The PDK used here is IHP SG13G2 with a modified .lib file: the timing, capacitance and power values were changed, while the .lef, .gds and wire RC files are unchanged. All results below are for the modified .lib, and differ from what the original PDK gives.

**config.mk**
```make
export PLATFORM = ihp-sg13g2
export DESIGN_NAME = peak_limiter
export DESIGN_NICKNAME = d
export VERILOG_FILES = /design/src/rtl/limiter_pkg.sv /design/src/rtl/limiter_gain_ctrl.sv /design/src/rtl/peak_limiter.sv
export SDC_FILE = /design/constraint.sdc
export NUM_CORES = 1
export LEC_CHECK = 0
export CORE_AREA = 24 24 135 138
export DETAILED_ROUTE_END_ITERATION = 8
export DIE_AREA = 0 0 159 162
export DONT_BUFFER_PORTS = 1
export GPL_TIMING_DRIVEN = 0
export HOLD_SLACK_MARGIN = 0.15
export LIB_FILES = /design/modified/sg13g2_stdcell_typ_1p20V_25C.lib
export PLACE_DENSITY = 0.62
export SKIP_LAST_GASP = 1
export SLEW_MARGIN = 5
export SYNTH_ARGS = -nofsm -noshare
export SYNTH_HDL_FRONTEND = slang
export SYNTH_SLANG_ARGS = --single-unit
```
**constraint.sdc**
```tcl
create_clock -name clock -period 3.84 [get_ports clock]
set_input_delay 0.192 -clock clock [delete_from_list [all_inputs] [get_ports clock]]
set_output_delay 0.192 -clock clock [all_outputs]
set_load 0.1 [all_outputs]
```
**src/rtl/limiter_pkg.sv**
```systemverilog
// Shared constants and FSM encoding for the peak limiter.
package limiter_pkg;

   localparam int GAIN_W     = 9;
   localparam int GAIN_FRAC  = 8;
   localparam int UNITY_GAIN = 256;
   localparam int GAIN_MIN   = 16;

   typedef enum logic [1:0] {
      IDLE,
      SCALE,
      CLAMP,
      OUTPUT
   } state_t;

endpackage

```
**src/rtl/limiter_gain_ctrl.sv**
```systemverilog
// Gain register (Q1.8) with fast multiplicative attack and slow +1 release.
module limiter_gain_ctrl
   import limiter_pkg::*;
#(
   parameter int ATTACK_SHIFT   = 2,
   parameter int RELEASE_PERIOD = 64
) (
   input  logic              clock,
   input  logic              reset,
   input  logic              update,
   input  logic              over,
   output logic [GAIN_W-1:0] gain
);

   localparam int CNT_W = (RELEASE_PERIOD > 1) ? $clog2(RELEASE_PERIOD) : 1;

   logic [CNT_W-1:0]  rel_cnt;
   logic [GAIN_W-1:0] attacked;

   assign attacked = gain - (gain >> ATTACK_SHIFT);

   always_ff @(posedge clock or negedge reset) begin
      if (!reset) begin
         gain    <= GAIN_W'(UNITY_GAIN);
         rel_cnt <= '0;
      end else if (update) begin
         if (over) begin
            gain    <= (attacked < GAIN_W'(GAIN_MIN)) ? GAIN_W'(GAIN_MIN) : attacked;
            rel_cnt <= '0;
         end else if (rel_cnt == CNT_W'(RELEASE_PERIOD - 1)) begin
            rel_cnt <= '0;
            if (gain < GAIN_W'(UNITY_GAIN))
               gain <= gain + GAIN_W'(1);
         end else begin
            rel_cnt <= rel_cnt + CNT_W'(1);
         end
      end
   end

endmodule

```
**src/rtl/peak_limiter.sv**
```systemverilog
// Sample limiter: IDLE -> SCALE (x*gain) -> CLAMP (to +/-threshold) -> OUTPUT.
// Define PEAK_LIMITER_RELEASE_EN for attack/release gain; otherwise gain is fixed unity.
module peak_limiter
   import limiter_pkg::*;
#(
   parameter int WIDTH          = 12,
   parameter int ATTACK_SHIFT   = 2,
   parameter int RELEASE_PERIOD = 64
) (
   input  logic                    clock,
   input  logic                    reset,
   input  logic                    start,
   input  logic signed [WIDTH-1:0] incoming_sample,
   input  logic        [WIDTH-2:0] threshold,
   output logic signed [WIDTH-1:0] limited_sample,
   output logic                    done,
   output logic       [GAIN_W-1:0] gain
);

   localparam int PW = WIDTH + GAIN_W;

   if (ATTACK_SHIFT < 0 || RELEASE_PERIOD < 1 || WIDTH < 2) begin : g_bad_cfg
      $error("peak_limiter: invalid parameter set");
   end

   state_t                  state;
   logic signed [WIDTH-1:0] x_reg;
   logic        [WIDTH-2:0] thr_reg;
   logic signed [WIDTH-1:0] scaled;
   logic signed [PW-1:0]    product;
   logic signed [WIDTH-1:0] scaled_next;
   logic signed [WIDTH:0]   scaled_ext;
   logic        [WIDTH:0]   mag;
   logic signed [WIDTH-1:0] thr_s;
   logic signed [WIDTH-1:0] clamped;
   logic                    over;

   // gain <= unity keeps x*gain>>8 inside WIDTH, so the truncating cast is lossless
   assign product     = $signed({{GAIN_W{x_reg[WIDTH-1]}}, x_reg}) * $signed({{WIDTH{1'b0}}, gain});
   assign scaled_next = WIDTH'(product >>> GAIN_FRAC);

   // one extra bit so the most negative value has a representable magnitude
   assign scaled_ext = {scaled[WIDTH-1], scaled};
   assign mag        = scaled_ext[WIDTH] ? $unsigned(-scaled_ext) : $unsigned(scaled_ext);
   assign over       = mag > {2'b00, thr_reg};
   assign thr_s      = $signed({1'b0, thr_reg});
   assign clamped    = !over ? scaled : (scaled[WIDTH-1] ? -thr_s : thr_s);

   always_ff @(posedge clock or negedge reset) begin
      if (!reset) begin
         state          <= IDLE;
         x_reg          <= '0;
         thr_reg        <= '0;
         scaled         <= '0;
         limited_sample <= '0;
         done           <= 1'b0;
      end else begin
         done <= 1'b0;
         case (state)
            IDLE: begin
               if (start) begin
                  x_reg   <= incoming_sample;
                  thr_reg <= threshold;
                  state   <= SCALE;
               end
            end
            SCALE: begin
               scaled <= scaled_next;
               state  <= CLAMP;
            end
            CLAMP: begin
               limited_sample <= clamped;
               done           <= 1'b1;
               state          <= OUTPUT;
            end
            OUTPUT:  state <= IDLE;
            default: state <= IDLE;
         endcase
      end
   end

`ifdef PEAK_LIMITER_RELEASE_EN
   logic over_reg;

   always_ff @(posedge clock or negedge reset) begin
      if (!reset)
         over_reg <= 1'b0;
      else if (state == CLAMP)
         over_reg <= over;
   end

   limiter_gain_ctrl #(
      .ATTACK_SHIFT  (ATTACK_SHIFT),
      .RELEASE_PERIOD(RELEASE_PERIOD)
   ) u_gain_ctrl (
      .clock (clock),
      .reset (reset),
      .update(state == OUTPUT),
      .over  (over_reg),
      .gain  (gain)
   );
`else
   assign gain = GAIN_W'(UNITY_GAIN);
`endif

endmodule
```
**ihp-sg13g2_excerpts/config.mk**
```make
# From ihp-sg13g2/config.mk (excerpt)
# A value set with ?= is a default, which the design's own settings replace.
export DONT_USE_CELLS += \
sg13g2_lgcp_1 \
sg13g2_sighold \
sg13g2_slgcp_1 \
sg13g2_dfrbp_2
export CORE_MARGIN ?= 17.5
export PLACE_DENSITY ?= 0.65
export MIN_ROUTING_LAYER    ?= Metal2
export MAX_ROUTING_LAYER    ?= Metal5
```
**ihp-sg13g2_excerpts/tech.lef**
```lef
# From ihp-sg13g2/lef/sg13g2_tech.lef (excerpt)
LAYER Metal2
  TYPE ROUTING ;
  DIRECTION VERTICAL ;
  PITCH 0.48 ;
  WIDTH 0.20 ;
END Metal2
LAYER Metal3
  TYPE ROUTING ;
  DIRECTION HORIZONTAL ;
  PITCH 0.42 ;
  WIDTH 0.20 ;
END Metal3
LAYER Metal4
  TYPE ROUTING ;
  DIRECTION VERTICAL ;
  PITCH 0.48 ;
  WIDTH 0.20 ;
END Metal4
LAYER Metal5
  TYPE ROUTING ;
  DIRECTION HORIZONTAL ;
  PITCH 0.42 ;
  WIDTH 0.20 ;
END Metal5
# From ihp-sg13g2/lef/sg13g2_stdcell.lef (excerpt)
SITE CoreSite
  CLASS CORE ;
  SIZE 0.48 BY 3.78 ;
END CoreSite
```
**ihp-sg13g2_excerpts/setRC.tcl**
```tcl
# From ihp-sg13g2/setRC.tcl (excerpt)
# kohm/um and pF/um, for estimates until the routed wires are extracted.
set_layer_rc -layer Metal2 -resistance 2.53519E-03 -capacitance 1.69121E-04
set_layer_rc -layer Metal3 -resistance 1.54329E-03 -capacitance 1.82832E-04
set_layer_rc -layer Metal4 -resistance 6.31424E-04 -capacitance 1.66454E-04
set_layer_rc -layer Metal5 -resistance 6.84051E-04 -capacitance 8.57431E-05
set_wire_rc -signal -resistance 2.07259E-03 -capacitance 1.73072E-04
set_wire_rc -clock -resistance 2.48603E-03 -capacitance 1.44812E-04
```
**ihp-sg13g2_excerpts/modified/cells.lib**
```liberty
/* modified .lib (not the original values) */
/* Excerpt of the modified library that the flow read. It holds, for a selection of cell families,
   the type with the most total area after synthesis. It also covers part of the worst setup path
   after layout. Some of that path's arcs have their delay table, with only the index points near
   the path's slews and loads. Of an arc's conditions, only those that set its delay on the path are
   kept. The other tables are samples, cut to their first index points. Everything else is left out.
   */
/* /design/modified/sg13g2_stdcell_typ_1p20V_25C.lib (modified) */
library (sg13g2_stdcell_typ_1p20V_25C) {
  delay_model : table_lookup;
  capacitive_load_unit (1,pf);
  leakage_power_unit : "1pW";
  time_unit : "1ns";
  voltage_unit : "1V";
  input_threshold_pct_fall : 50;
  input_threshold_pct_rise : 50;
  nom_voltage : 1.2;
  output_threshold_pct_fall : 50;
  output_threshold_pct_rise : 50;
  slew_lower_threshold_pct_fall : 20;
  slew_lower_threshold_pct_rise : 20;
  slew_upper_threshold_pct_fall : 80;
  slew_upper_threshold_pct_rise : 80;
  power_lut_template (POWER_7x7ds1) {
    variable_1 : input_transition_time;
    variable_2 : total_output_net_capacitance;
  }
  lu_table_template (TIMING_DELAY_7x7ds1) {
    variable_1 : input_net_transition;
    variable_2 : total_output_net_capacitance;
  }
  power_lut_template (passive_POWER_7x1ds1) {
    variable_1 : input_transition_time;
  }
  cell (sg13g2_a21o_1) {
    area : 12.7008;
    pin (X) {
      direction : "output";
      function : "((A1*A2)+B1)";
      max_capacitance : 0.3;
      timing () {
        related_pin : "B1";
        timing_sense : positive_unate;
        timing_type : combinational;
        when : "(A1 * !A2)";
        cell_fall (TIMING_DELAY_7x7ds1) {
          index_1 ("0.174, 0.3294, 0.6408");
          index_2 ("0.001, 0.0234");
          values ( \
            "0.162235, 0.236055", \
            "0.200675, 0.277089", \
            "0.25403, 0.336836" \
          );
        }
      }
    }
    pin (A1) {
      direction : "input";
      capacitance : 0.00320674;
      rise_capacitance : 0.00319778;
      fall_capacitance : 0.00321572;
    }
    pin (A2) {
      direction : "input";
      capacitance : 0.00331266;
      rise_capacitance : 0.00336464;
      fall_capacitance : 0.00326067;
    }
    pin (B1) {
      direction : "input";
      capacitance : 0.00310532;
      rise_capacitance : 0.00318123;
      fall_capacitance : 0.00302943;
    }
  }
  cell (sg13g2_a21oi_1) {
    area : 9.072;
    cell_leakage_power : 209.493;
    pin (Y) {
      direction : "output";
      function : "!((A1*A2)+B1)";
      max_capacitance : 0.3;
    }
    pin (A1) {
      direction : "input";
      capacitance : 0.00355643;
      rise_capacitance : 0.00352339;
      fall_capacitance : 0.00358947;
    }
    pin (A2) {
      direction : "input";
      capacitance : 0.0035984;
      rise_capacitance : 0.00365307;
      fall_capacitance : 0.00354373;
    }
    pin (B1) {
      direction : "input";
      capacitance : 0.00339638;
      rise_capacitance : 0.00347958;
      fall_capacitance : 0.00331319;
    }
  }
  cell (sg13g2_and2_1) {
    area : 9.072;
    cell_leakage_power : 133.482;
    pin (X) {
      direction : "output";
      function : "(A*B)";
      max_capacitance : 0.3;
      timing () {
        related_pin : "A";
        timing_sense : positive_unate;
        timing_type : combinational;
        cell_rise (TIMING_DELAY_7x7ds1) {
          index_1 ("0.0186, 0.0966, 0.174");
          index_2 ("0.001, 0.0234, 0.039");
          values ( \
            "0.0928165, 0.189115, 0.250299", \
            "0.137882, 0.235543, 0.296621", \
            "0.167455, 0.266273, 0.327667" \
          );
        }
      }
    }
    pin (A) {
      direction : "input";
      capacitance : 0.0022883;
      rise_capacitance : 0.00228993;
      fall_capacitance : 0.00228667;
    }
    pin (B) {
      direction : "input";
      capacitance : 0.00228251;
      rise_capacitance : 0.00233055;
      fall_capacitance : 0.00223447;
    }
  }
  cell (sg13g2_buf_1) {
    area : 7.2576;
    cell_leakage_power : 147.825;
    pin (X) {
      direction : "output";
      function : "A";
      max_capacitance : 0.3;
      timing () {
        related_pin : "A";
        timing_sense : positive_unate;
        timing_type : combinational;
        cell_fall (TIMING_DELAY_7x7ds1) {
          index_1 ("0.0186, 0.0966");
          index_2 ("0.001, 0.0234, 0.039, 0.0648, 0.108");
          values ( \
            "0.063238, 0.129469, 0.171329, 0.240202, 0.355375", \
            "0.102578, 0.170563, 0.212502, 0.28143, 0.396618" \
          );
        }
      }
    }
    pin (A) {
      direction : "input";
      capacitance : 0.00201442;
      rise_capacitance : 0.00204053;
      fall_capacitance : 0.0019883;
    }
  }
  cell (sg13g2_dfrbpq_1) {
    area : 48.9888;
    cell_leakage_power : 592.199;
    pin (Q) {
      direction : "output";
      function : "IQ";
      max_capacitance : 0.3;
      timing () {
        related_pin : "CLK";
        timing_sense : non_unate;
        timing_type : rising_edge;
        cell_fall (TIMING_DELAY_7x7ds1) {
          index_1 ("0.0186, 0.0966");
          index_2 ("0.001, 0.0234, 0.039");
          values ( \
            "0.194399, 0.263489, 0.307101", \
            "0.241786, 0.311035, 0.35482" \
          );
        }
      }
    }
    pin (CLK) {
      direction : "input";
      capacitance : 0.00321283;
      rise_capacitance : 0.00344445;
      fall_capacitance : 0.00294261;
      internal_power () {
        rise_power (passive_POWER_7x1ds1) {
          index_1 ("0.0186, 0.0966, 0.174");
          values ( \
            "0.00905838, 0.00874161, 0.00876326" \
          );
        }
      }
    }
    pin (D) {
      direction : "input";
      capacitance : 0.00164676;
      rise_capacitance : 0.00163505;
      fall_capacitance : 0.00165848;
    }
    pin (RESET_B) {
      direction : "input";
      capacitance : 0.00590053;
      rise_capacitance : 0.00591204;
      fall_capacitance : 0.00589092;
    }
    ff (IQ,IQN) {
      clear : "RESET_B'";
      clocked_on : "CLK";
      next_state : "D";
    }
  }
  cell (sg13g2_inv_1) {
    area : 5.4432;
    cell_leakage_power : 76.2339;
    pin (Y) {
      direction : "output";
      function : "!(A)";
      max_capacitance : 0.3;
      timing () {
        related_pin : "A";
        timing_sense : negative_unate;
        timing_type : combinational;
        cell_rise (TIMING_DELAY_7x7ds1) {
          index_1 ("0.0186, 0.0966, 0.174");
          index_2 ("0.001, 0.0234");
          values ( \
            "0.0259115, 0.10697", \
            "0.0501901, 0.160498", \
            "0.0623187, 0.202898" \
          );
        }
      }
    }
    pin (A) {
      direction : "input";
      capacitance : 0.00298215;
      rise_capacitance : 0.00303597;
      fall_capacitance : 0.00292834;
    }
  }
  cell (sg13g2_mux2_1) {
    area : 18.144;
    cell_leakage_power : 453.264;
    pin (X) {
      direction : "output";
      function : "(!S*A0)+(S*A1)";
      max_capacitance : 0.3;
      timing () {
        related_pin : "A0";
        timing_sense : positive_unate;
        timing_type : combinational;
        cell_rise (TIMING_DELAY_7x7ds1) {
          index_1 ("0.0186, 0.0966");
          index_2 ("0.001, 0.0234");
          values ( \
            "0.080873, 0.153164", \
            "0.117227, 0.189858" \
          );
        }
      }
      internal_power () {
        related_pin : "S";
        rise_power (POWER_7x7ds1) {
          index_1 ("0.0186, 0.0966");
          index_2 ("0.001, 0.0234, 0.039");
          values ( \
            "0.00853216, 0.00888993, 0.00891578", \
            "0.0084463, 0.00878593, 0.00884082" \
          );
        }
      }
    }
    pin (A0) {
      direction : "input";
      capacitance : 0.00280836;
      rise_capacitance : 0.00285124;
      fall_capacitance : 0.00276546;
    }
    pin (A1) {
      direction : "input";
      capacitance : 0.00291346;
      rise_capacitance : 0.00295617;
      fall_capacitance : 0.00287074;
    }
    pin (S) {
      direction : "input";
      capacitance : 0.00510081;
      rise_capacitance : 0.00514756;
      fall_capacitance : 0.00505407;
    }
  }
  cell (sg13g2_nand2_1) {
    area : 7.2576;
    cell_leakage_power : 84.4954;
    pin (Y) {
      direction : "output";
      function : "!(A*B)";
      max_capacitance : 0.3;
    }
    pin (A) {
      direction : "input";
      capacitance : 0.00369399;
      rise_capacitance : 0.00374738;
      fall_capacitance : 0.0036406;
    }
    pin (B) {
      direction : "input";
      capacitance : 0.00381199;
      rise_capacitance : 0.00396292;
      fall_capacitance : 0.00366106;
    }
  }
  cell (sg13g2_nand4_1) {
    area : 10.8864;
    pin (Y) {
      direction : "output";
      function : "!(A*B*C*D)";
      max_capacitance : 0.3;
      timing () {
        related_pin : "C";
        timing_sense : negative_unate;
        timing_type : combinational;
        cell_rise (TIMING_DELAY_7x7ds1) {
          index_1 ("0.0966, 0.174");
          index_2 ("0.001, 0.0234");
          values ( \
            "0.0815094, 0.178406", \
            "0.104341, 0.223485" \
          );
        }
      }
    }
    pin (A) {
      direction : "input";
      capacitance : 0.00367492;
      rise_capacitance : 0.00371516;
      fall_capacitance : 0.00363466;
    }
    pin (B) {
      direction : "input";
      capacitance : 0.00385324;
      rise_capacitance : 0.00397693;
      fall_capacitance : 0.00372952;
    }
    pin (C) {
      direction : "input";
      capacitance : 0.00387721;
      rise_capacitance : 0.00401718;
      fall_capacitance : 0.00373724;
    }
    pin (D) {
      direction : "input";
      capacitance : 0.00383916;
      rise_capacitance : 0.00399523;
      fall_capacitance : 0.0036831;
    }
  }
  cell (sg13g2_nor2_1) {
    area : 7.2576;
    cell_leakage_power : 114.434;
    pin (Y) {
      direction : "output";
      function : "!(A+B)";
      max_capacitance : 0.3;
    }
    pin (A) {
      direction : "input";
      capacitance : 0.00258458;
      rise_capacitance : 0.00256035;
      fall_capacitance : 0.0026088;
    }
    pin (B) {
      direction : "input";
      capacitance : 0.0024812;
      rise_capacitance : 0.00254385;
      fall_capacitance : 0.00241854;
    }
  }
  cell (sg13g2_nor3_1) {
    area : 9.072;
    pin (Y) {
      direction : "output";
      function : "!(A+B+C)";
      max_capacitance : 0.3;
      timing () {
        related_pin : "A";
        timing_sense : negative_unate;
        timing_type : combinational;
        cell_fall (TIMING_DELAY_7x7ds1) {
          index_1 ("0.0966, 0.174, 0.3294");
          index_2 ("0.001, 0.0234");
          values ( \
            "0.0861483, 0.183483", \
            "0.113123, 0.236206", \
            "0.150151, 0.31637" \
          );
        }
      }
    }
    pin (A) {
      direction : "input";
      capacitance : 0.00255933;
      rise_capacitance : 0.00252461;
      fall_capacitance : 0.00259405;
    }
    pin (B) {
      direction : "input";
      capacitance : 0.00256892;
      rise_capacitance : 0.00256075;
      fall_capacitance : 0.0025771;
    }
    pin (C) {
      direction : "input";
      capacitance : 0.00246395;
      rise_capacitance : 0.00252975;
      fall_capacitance : 0.00239814;
    }
  }
  cell (sg13g2_o21ai_1) {
    area : 9.072;
    cell_leakage_power : 158.3;
    pin (Y) {
      direction : "output";
      function : "!((A1+A2)*B1)";
      max_capacitance : 0.3;
      timing () {
        related_pin : "A1";
        timing_sense : negative_unate;
        timing_type : combinational;
        cell_rise (TIMING_DELAY_7x7ds1) {
          index_1 ("0.0186, 0.0966, 0.174");
          index_2 ("0.001, 0.0234");
          values ( \
            "0.0614942, 0.205737", \
            "0.0877204, 0.235549", \
            "0.104773, 0.261064" \
          );
        }
      }
      internal_power () {
        related_pin : "B1";
        rise_power (POWER_7x7ds1) {
          index_1 ("0.0186, 0.0966, 0.174");
          index_2 ("0.001, 0.0234, 0.039");
          values ( \
            "0.00207137, 0.00269951, 0.00269018", \
            "0.00188378, 0.00241082, 0.00245849", \
            "0.00206514, 0.0022339, 0.00240067" \
          );
        }
      }
    }
    pin (A1) {
      direction : "input";
      capacitance : 0.00387728;
      rise_capacitance : 0.00398381;
      fall_capacitance : 0.00377076;
    }
    pin (A2) {
      direction : "input";
      capacitance : 0.00384169;
      rise_capacitance : 0.00405667;
      fall_capacitance : 0.00362671;
    }
    pin (B1) {
      direction : "input";
      capacitance : 0.00369107;
      rise_capacitance : 0.00379456;
      fall_capacitance : 0.00358759;
    }
  }
  cell (sg13g2_or4_1) {
    area : 14.5152;
    cell_leakage_power : 130.314;
    pin (X) {
      direction : "output";
      function : "(A+B+C+D)";
      max_capacitance : 0.3;
      timing () {
        related_pin : "D";
        timing_sense : positive_unate;
        timing_type : combinational;
        cell_fall (TIMING_DELAY_7x7ds1) {
          index_1 ("0.0966, 0.174");
          index_2 ("0.001, 0.0234, 0.039");
          values ( \
            "0.241535, 0.367795, 0.427994", \
            "0.276295, 0.403133, 0.463774" \
          );
        }
      }
    }
    pin (A) {
      direction : "input";
      capacitance : 0.00230319;
      rise_capacitance : 0.00231491;
      fall_capacitance : 0.00229147;
    }
    pin (B) {
      direction : "input";
      capacitance : 0.00222246;
      rise_capacitance : 0.0022537;
      fall_capacitance : 0.00219123;
    }
    pin (C) {
      direction : "input";
      capacitance : 0.00219331;
      rise_capacitance : 0.00223868;
      fall_capacitance : 0.00214794;
    }
    pin (D) {
      direction : "input";
      capacitance : 0.00212024;
      rise_capacitance : 0.00221305;
      fall_capacitance : 0.00202743;
    }
  }
  cell (sg13g2_tiehi) {
    area : 7.2576;
    cell_leakage_power : 79.5506;
    pin (L_HI) {
      direction : "output";
      function : "1";
    }
  }
  cell (sg13g2_xnor2_1) {
    area : 14.5152;
    cell_leakage_power : 183.081;
    pin (Y) {
      direction : "output";
      function : "!(A^B)";
      max_capacitance : 0.3;
      timing () {
        related_pin : "A";
        timing_sense : non_unate;
        timing_type : combinational;
        cell_rise (TIMING_DELAY_7x7ds1) {
          index_1 ("0.0186, 0.0966");
          index_2 ("0.001, 0.0234, 0.039");
          values ( \
            "0.0739787, 0.253524, 0.375832", \
            "0.111435, 0.297273, 0.420075" \
          );
        }
      }
    }
    pin (A) {
      direction : "input";
      capacitance : 0.00635262;
      rise_capacitance : 0.00639013;
      fall_capacitance : 0.00631512;
    }
    pin (B) {
      direction : "input";
      capacitance : 0.00574979;
      rise_capacitance : 0.00577386;
      fall_capacitance : 0.00572572;
    }
  }
}
```
The following results are with the modified .lib, not the original.
# Cells and area after synthesis, for the excerpt's cell types
[synth_cells_by_type]
columns = ["lib_cell", "n", "area_um2"]
rows = [
  ["dfrbpq_1", 50, 2449.4],
  ["mux2_1", 28, 508.0],
  ["o21ai_1", 43, 390.1],
  ["nand2_1", 30, 217.7],
  ["buf_1", 27, 196.0],
  ["nor2_1", 25, 181.4],
  ["nand4_1", 14, 152.4],
  ["a21oi_1", 12, 108.9],
  ["xnor2_1", 7, 101.6],
  ["nor3_1", 11, 99.8],
  ["inv_1", 15, 81.6],
  ["or4_1", 3, 43.5],
  ["a21o_1", 3, 38.1],
  ["and2_1", 3, 27.2],
  ["tiehi", 1, 7.3],
  ["types not in the excerpt (18)", 70, 794.5],
  ["all cells", 342, 5397.6],
]

# Slew, load and delay along the final worst setup path
# With extracted wires. A load is pins plus wire; the timer also models wire resistance, so a delay can differ from the table's value at that load.
[layout_launch]
kind = "reg-to-reg"
launch_clock_arrival_ns = 0.2762
[layout_arcs]
columns = ["lib_cell", "pins", "edges", "wire_delay_in_ns", "in_slew_ns", "load_pF", "arc_delay_ns"]
rows = [
  ["dfrbpq_1", "CLK -> Q", "rise -> fall", 0.0000, 0.0598, 0.0035, 0.2271],
  ["buf_2", "A -> X", "fall -> fall", 0.0000, 0.0266, 0.0159, 0.1017],
  ["buf_1", "A -> X", "fall -> fall", 0.0001, 0.0437, 0.0325, 0.1668],
  ["or4_1", "D -> X", "fall -> fall", 0.0003, 0.1272, 0.0042, 0.2734],
  ["buf_4", "A -> X", "fall -> fall", 0.0000, 0.0662, 0.0260, 0.1231],
  ["buf_4", "A -> X", "fall -> fall", 0.0005, 0.0417, 0.0114, 0.0968],
  ["buf_1", "A -> X", "fall -> fall", 0.0000, 0.0292, 0.0378, 0.1734],
  ["nor4_1", "D -> Y", "fall -> rise", 0.0004, 0.1467, 0.0047, 0.2236],
  ["nor3_1", "A -> Y", "rise -> fall", 0.0000, 0.2255, 0.0037, 0.1420],
  ["nor2_1", "A -> Y", "fall -> rise", 0.0000, 0.0939, 0.0054, 0.1342],
  ["nand4_1", "C -> Y", "rise -> fall", 0.0000, 0.0986, 0.0125, 0.2503],
  ["a21o_1", "B1 -> X", "fall -> fall", 0.0001, 0.2165, 0.0205, 0.2372],
  ["buf_8", "A -> X", "fall -> fall", 0.0003, 0.0915, 0.0153, 0.1234],
  ["buf_1", "A -> X", "fall -> fall", 0.0001, 0.0284, 0.0433, 0.1874],
  ["nand4_1", "C -> Y", "fall -> rise", 0.0011, 0.1664, 0.0053, 0.1246],
  ["nand3_1", "B -> Y", "rise -> fall", 0.0000, 0.0936, 0.0023, 0.1091],
]
[layout_path_end]
arrival_ns = 2.9738
required_ns = 3.9596
path_slack_ns = 0.9858

The following results are with the modified .lib, not the original.
==> out/results.tsv <==
metric	value	unit
Antenna Cells	0	
number of synthesized register bits	50	
critical path class	register to register	
Max Fclk	350	MHz
Nets	441	
cts bufs inserted	9	
Clock Sinks	50	
Peak VDD IR	7850	µV
drt wl/cell	25.1	µm
grt total ovfl	0	
Final Power	2.59	mW
yosys warns	1	
prevailing post-synth register cell	dfrbpq_1	
Initial Utilization	44.4	%
CP required	3.96	ns
post-layout util	51.8	%
DR iter-0 viols	171	
die area	25800	µm²
first-pass GRT wire length	16700	µm
initial antenna violation count	0	
Leak	545	nW
n_taps	0	
post-synthesis cell type count	33	
endpoints failing setup	0	
Slew headroom	77.3	%
final slew viol count	0	
Die Wd	159	µm
final hold vios	0	
Synth Cell Area	5400	µm²
CP endpoint kind	register	
worst path arrival time	2.97	ns
post-CTS sizing	0	
vias in the first global route	2599	
Area Growth Syn to Fin	16.6	%
GP Congestion	0.484	
# IOs	48	
CTS H-tree lvls	3	
max-fanout violation count	0	
critical-path maximum fanout	8	
Seq/Total Area, Yosys	45.4	%
drt drc	0	
Core Region	12200	µm²
final WL	10500	µm
max cap viols	0	
Mean Syn Cell Area	15.8	µm²
port bufs	0	
Clock Latency Late Sink	0.28	ns
layout cell share with drive strength beyond 1	7.16	%
Least-Margin Pin Slew	0.570	ns
period utilisation layout	74.3	%
Fillers	692	
unrepaired setup endpoints after global routing	no	
drt pass-1 iters	4	
status	finished clean	
startpoint types	register	
dpl hpwl	8050	µm
remaining antenna violation count	0	
Rows	29	
die height	162	µm
Pwr Density	412	nW/µm²
Setup TNS Final	0	ns
Gate Count Post-Synth	342	
GRT Overall Usage	5.61	%
HP Class	register to register	
clk slew on worst S/H paths	0.07	ns
Via density	6.15	
CTS tree	done	
largest net degree at the start of global routing	51	
Clock Path Buffers	2	
Tmin final	2.85	ns
routed vias	2577	
root buffer cell	buf_4	
Setup Skew	0.00784	ns
## final timing paths
path / startpoint / to / slack [ns] / cells past startpoint
max: scaled[3] / limited_sample[0] / 0.99 / 15
min: x_reg[11] / scaled[11] / 0.37 / 2
max reg2reg: scaled[3] / limited_sample[0] / 0.99 / 15
min reg2reg: x_reg[11] / scaled[11] / 0.37 / 2
max in group asynchronous: reset / limited_sample[0] / 2.65 / 3
min in group asynchronous: reset / state[0] / 0.76 / 2
## power breakdown
| group | switching (mW) | total, mW | internal [mW] |
|---|---|---|---|
| registers | 0.310 | 1.18 | 0.871 |
| clock network | 0.123 | 0.230 | 0.107 |
| logic | 0.720 | 1.18 | 0.460 |
## cells in the final DEF (no fill, tap or decap), types with 8 or more instances in the layout
cell type / n
a21oi_1: 12
o21ai_1: 43
inv_1: 15
nand3_1: 14
buf_4: 18
tielo: 8
nand2_1: 30
nor2_1: 25
nand4_1: 14
nor3_1: 11
buf_1: 57
mux2_1: 28
dlygate4sd3_1: 25
dfrbpq_1: 50
## cell families after synthesis
group           after synthesis  synth area share (%)
flops                        50                  45.4
simple gates                128                  21.4
xor+xnor                     12                  3.23
other cells                   2                 0.269
buf+inv                      53                  7.83
compound gates               69                  12.5
mux                          28                  9.41
## Yosys cell counts, types with 7 or more instances
master	count	area share [%]
inv_1	15	1.5
nor3_1	11	1.8
a21oi_1	12	2.0
nand3_1	14	2.4
mux2_1	28	9.4
nor2b_1	7	1.2
dfrbpq_1	50	45
nand2_1	30	4.0
xnor2_1	7	1.9
buf_1	27	3.6
nor2_1	25	3.4
nand2b_1	7	1.2
nand4_1	14	2.8
o21ai_1	43	7.2
## repair_timing
item / in CTS / in global routing
hold endpoints to repair: 74 / 0
setup buffers: 0 / 0
hold buffers: 25 / 0
## critical path: stages, from the launching register on
cell and delay (ns):
dfrbpq_1 0.23, buf_2 0.10, buf_1 0.17, or4_1 0.27
buf_4 0.12, buf_4 0.10, buf_1 0.17, nor4_1 0.22
nor3_1 0.14, nor2_1 0.13, nand4_1 0.25, a21o_1 0.24
buf_8 0.12, buf_1 0.19, nand4_1 0.12, nand3_1 0.11
## layout make-up
| cell class | count | area, µm² | share of cell area [%] |
|---|---|---|---|
| buffer | 38 | 341 | 5.42 |
| tie | 9 | 65.3 | 1.04 |
| sequential | 50 | 2450 | 38.9 |
| multi-input combinational | 237 | 2510 | 39.9 |
| inverter | 15 | 81.6 | 1.30 |
| clock buffer | 15 | 218 | 3.46 |
| timing repair buffer | 55 | 626 | 9.95 |
## layer usage
metal,global-route usage (%),vias up,wire (µm)
Metal1,-,1363,-
Metal2,13.7,1138,5130
Metal3,9.27,76,4970
Metal4,0,0,393
Metal5,0,-,0
## metrics by stage
stage | hold slack (ns) | worst slack [ns] | instance area [µm²] | std cells
6_report | 0.365 | 0.986 | 6290 | 419
5_1_grt | 0.398 | 0.745 | 6290 | 419
4_1_cts | 0.364 | 1.01 | 6230 | 411
3_5_place_dp | 0.314 | 1.04 | 5610 | 371
3_3_place_gp | 0.311 | 1.59 | 5450 | 349
2_1_floorplan | 0.306 | 1.76 | 5450 | 349
(Power assumes the default switching activity.)
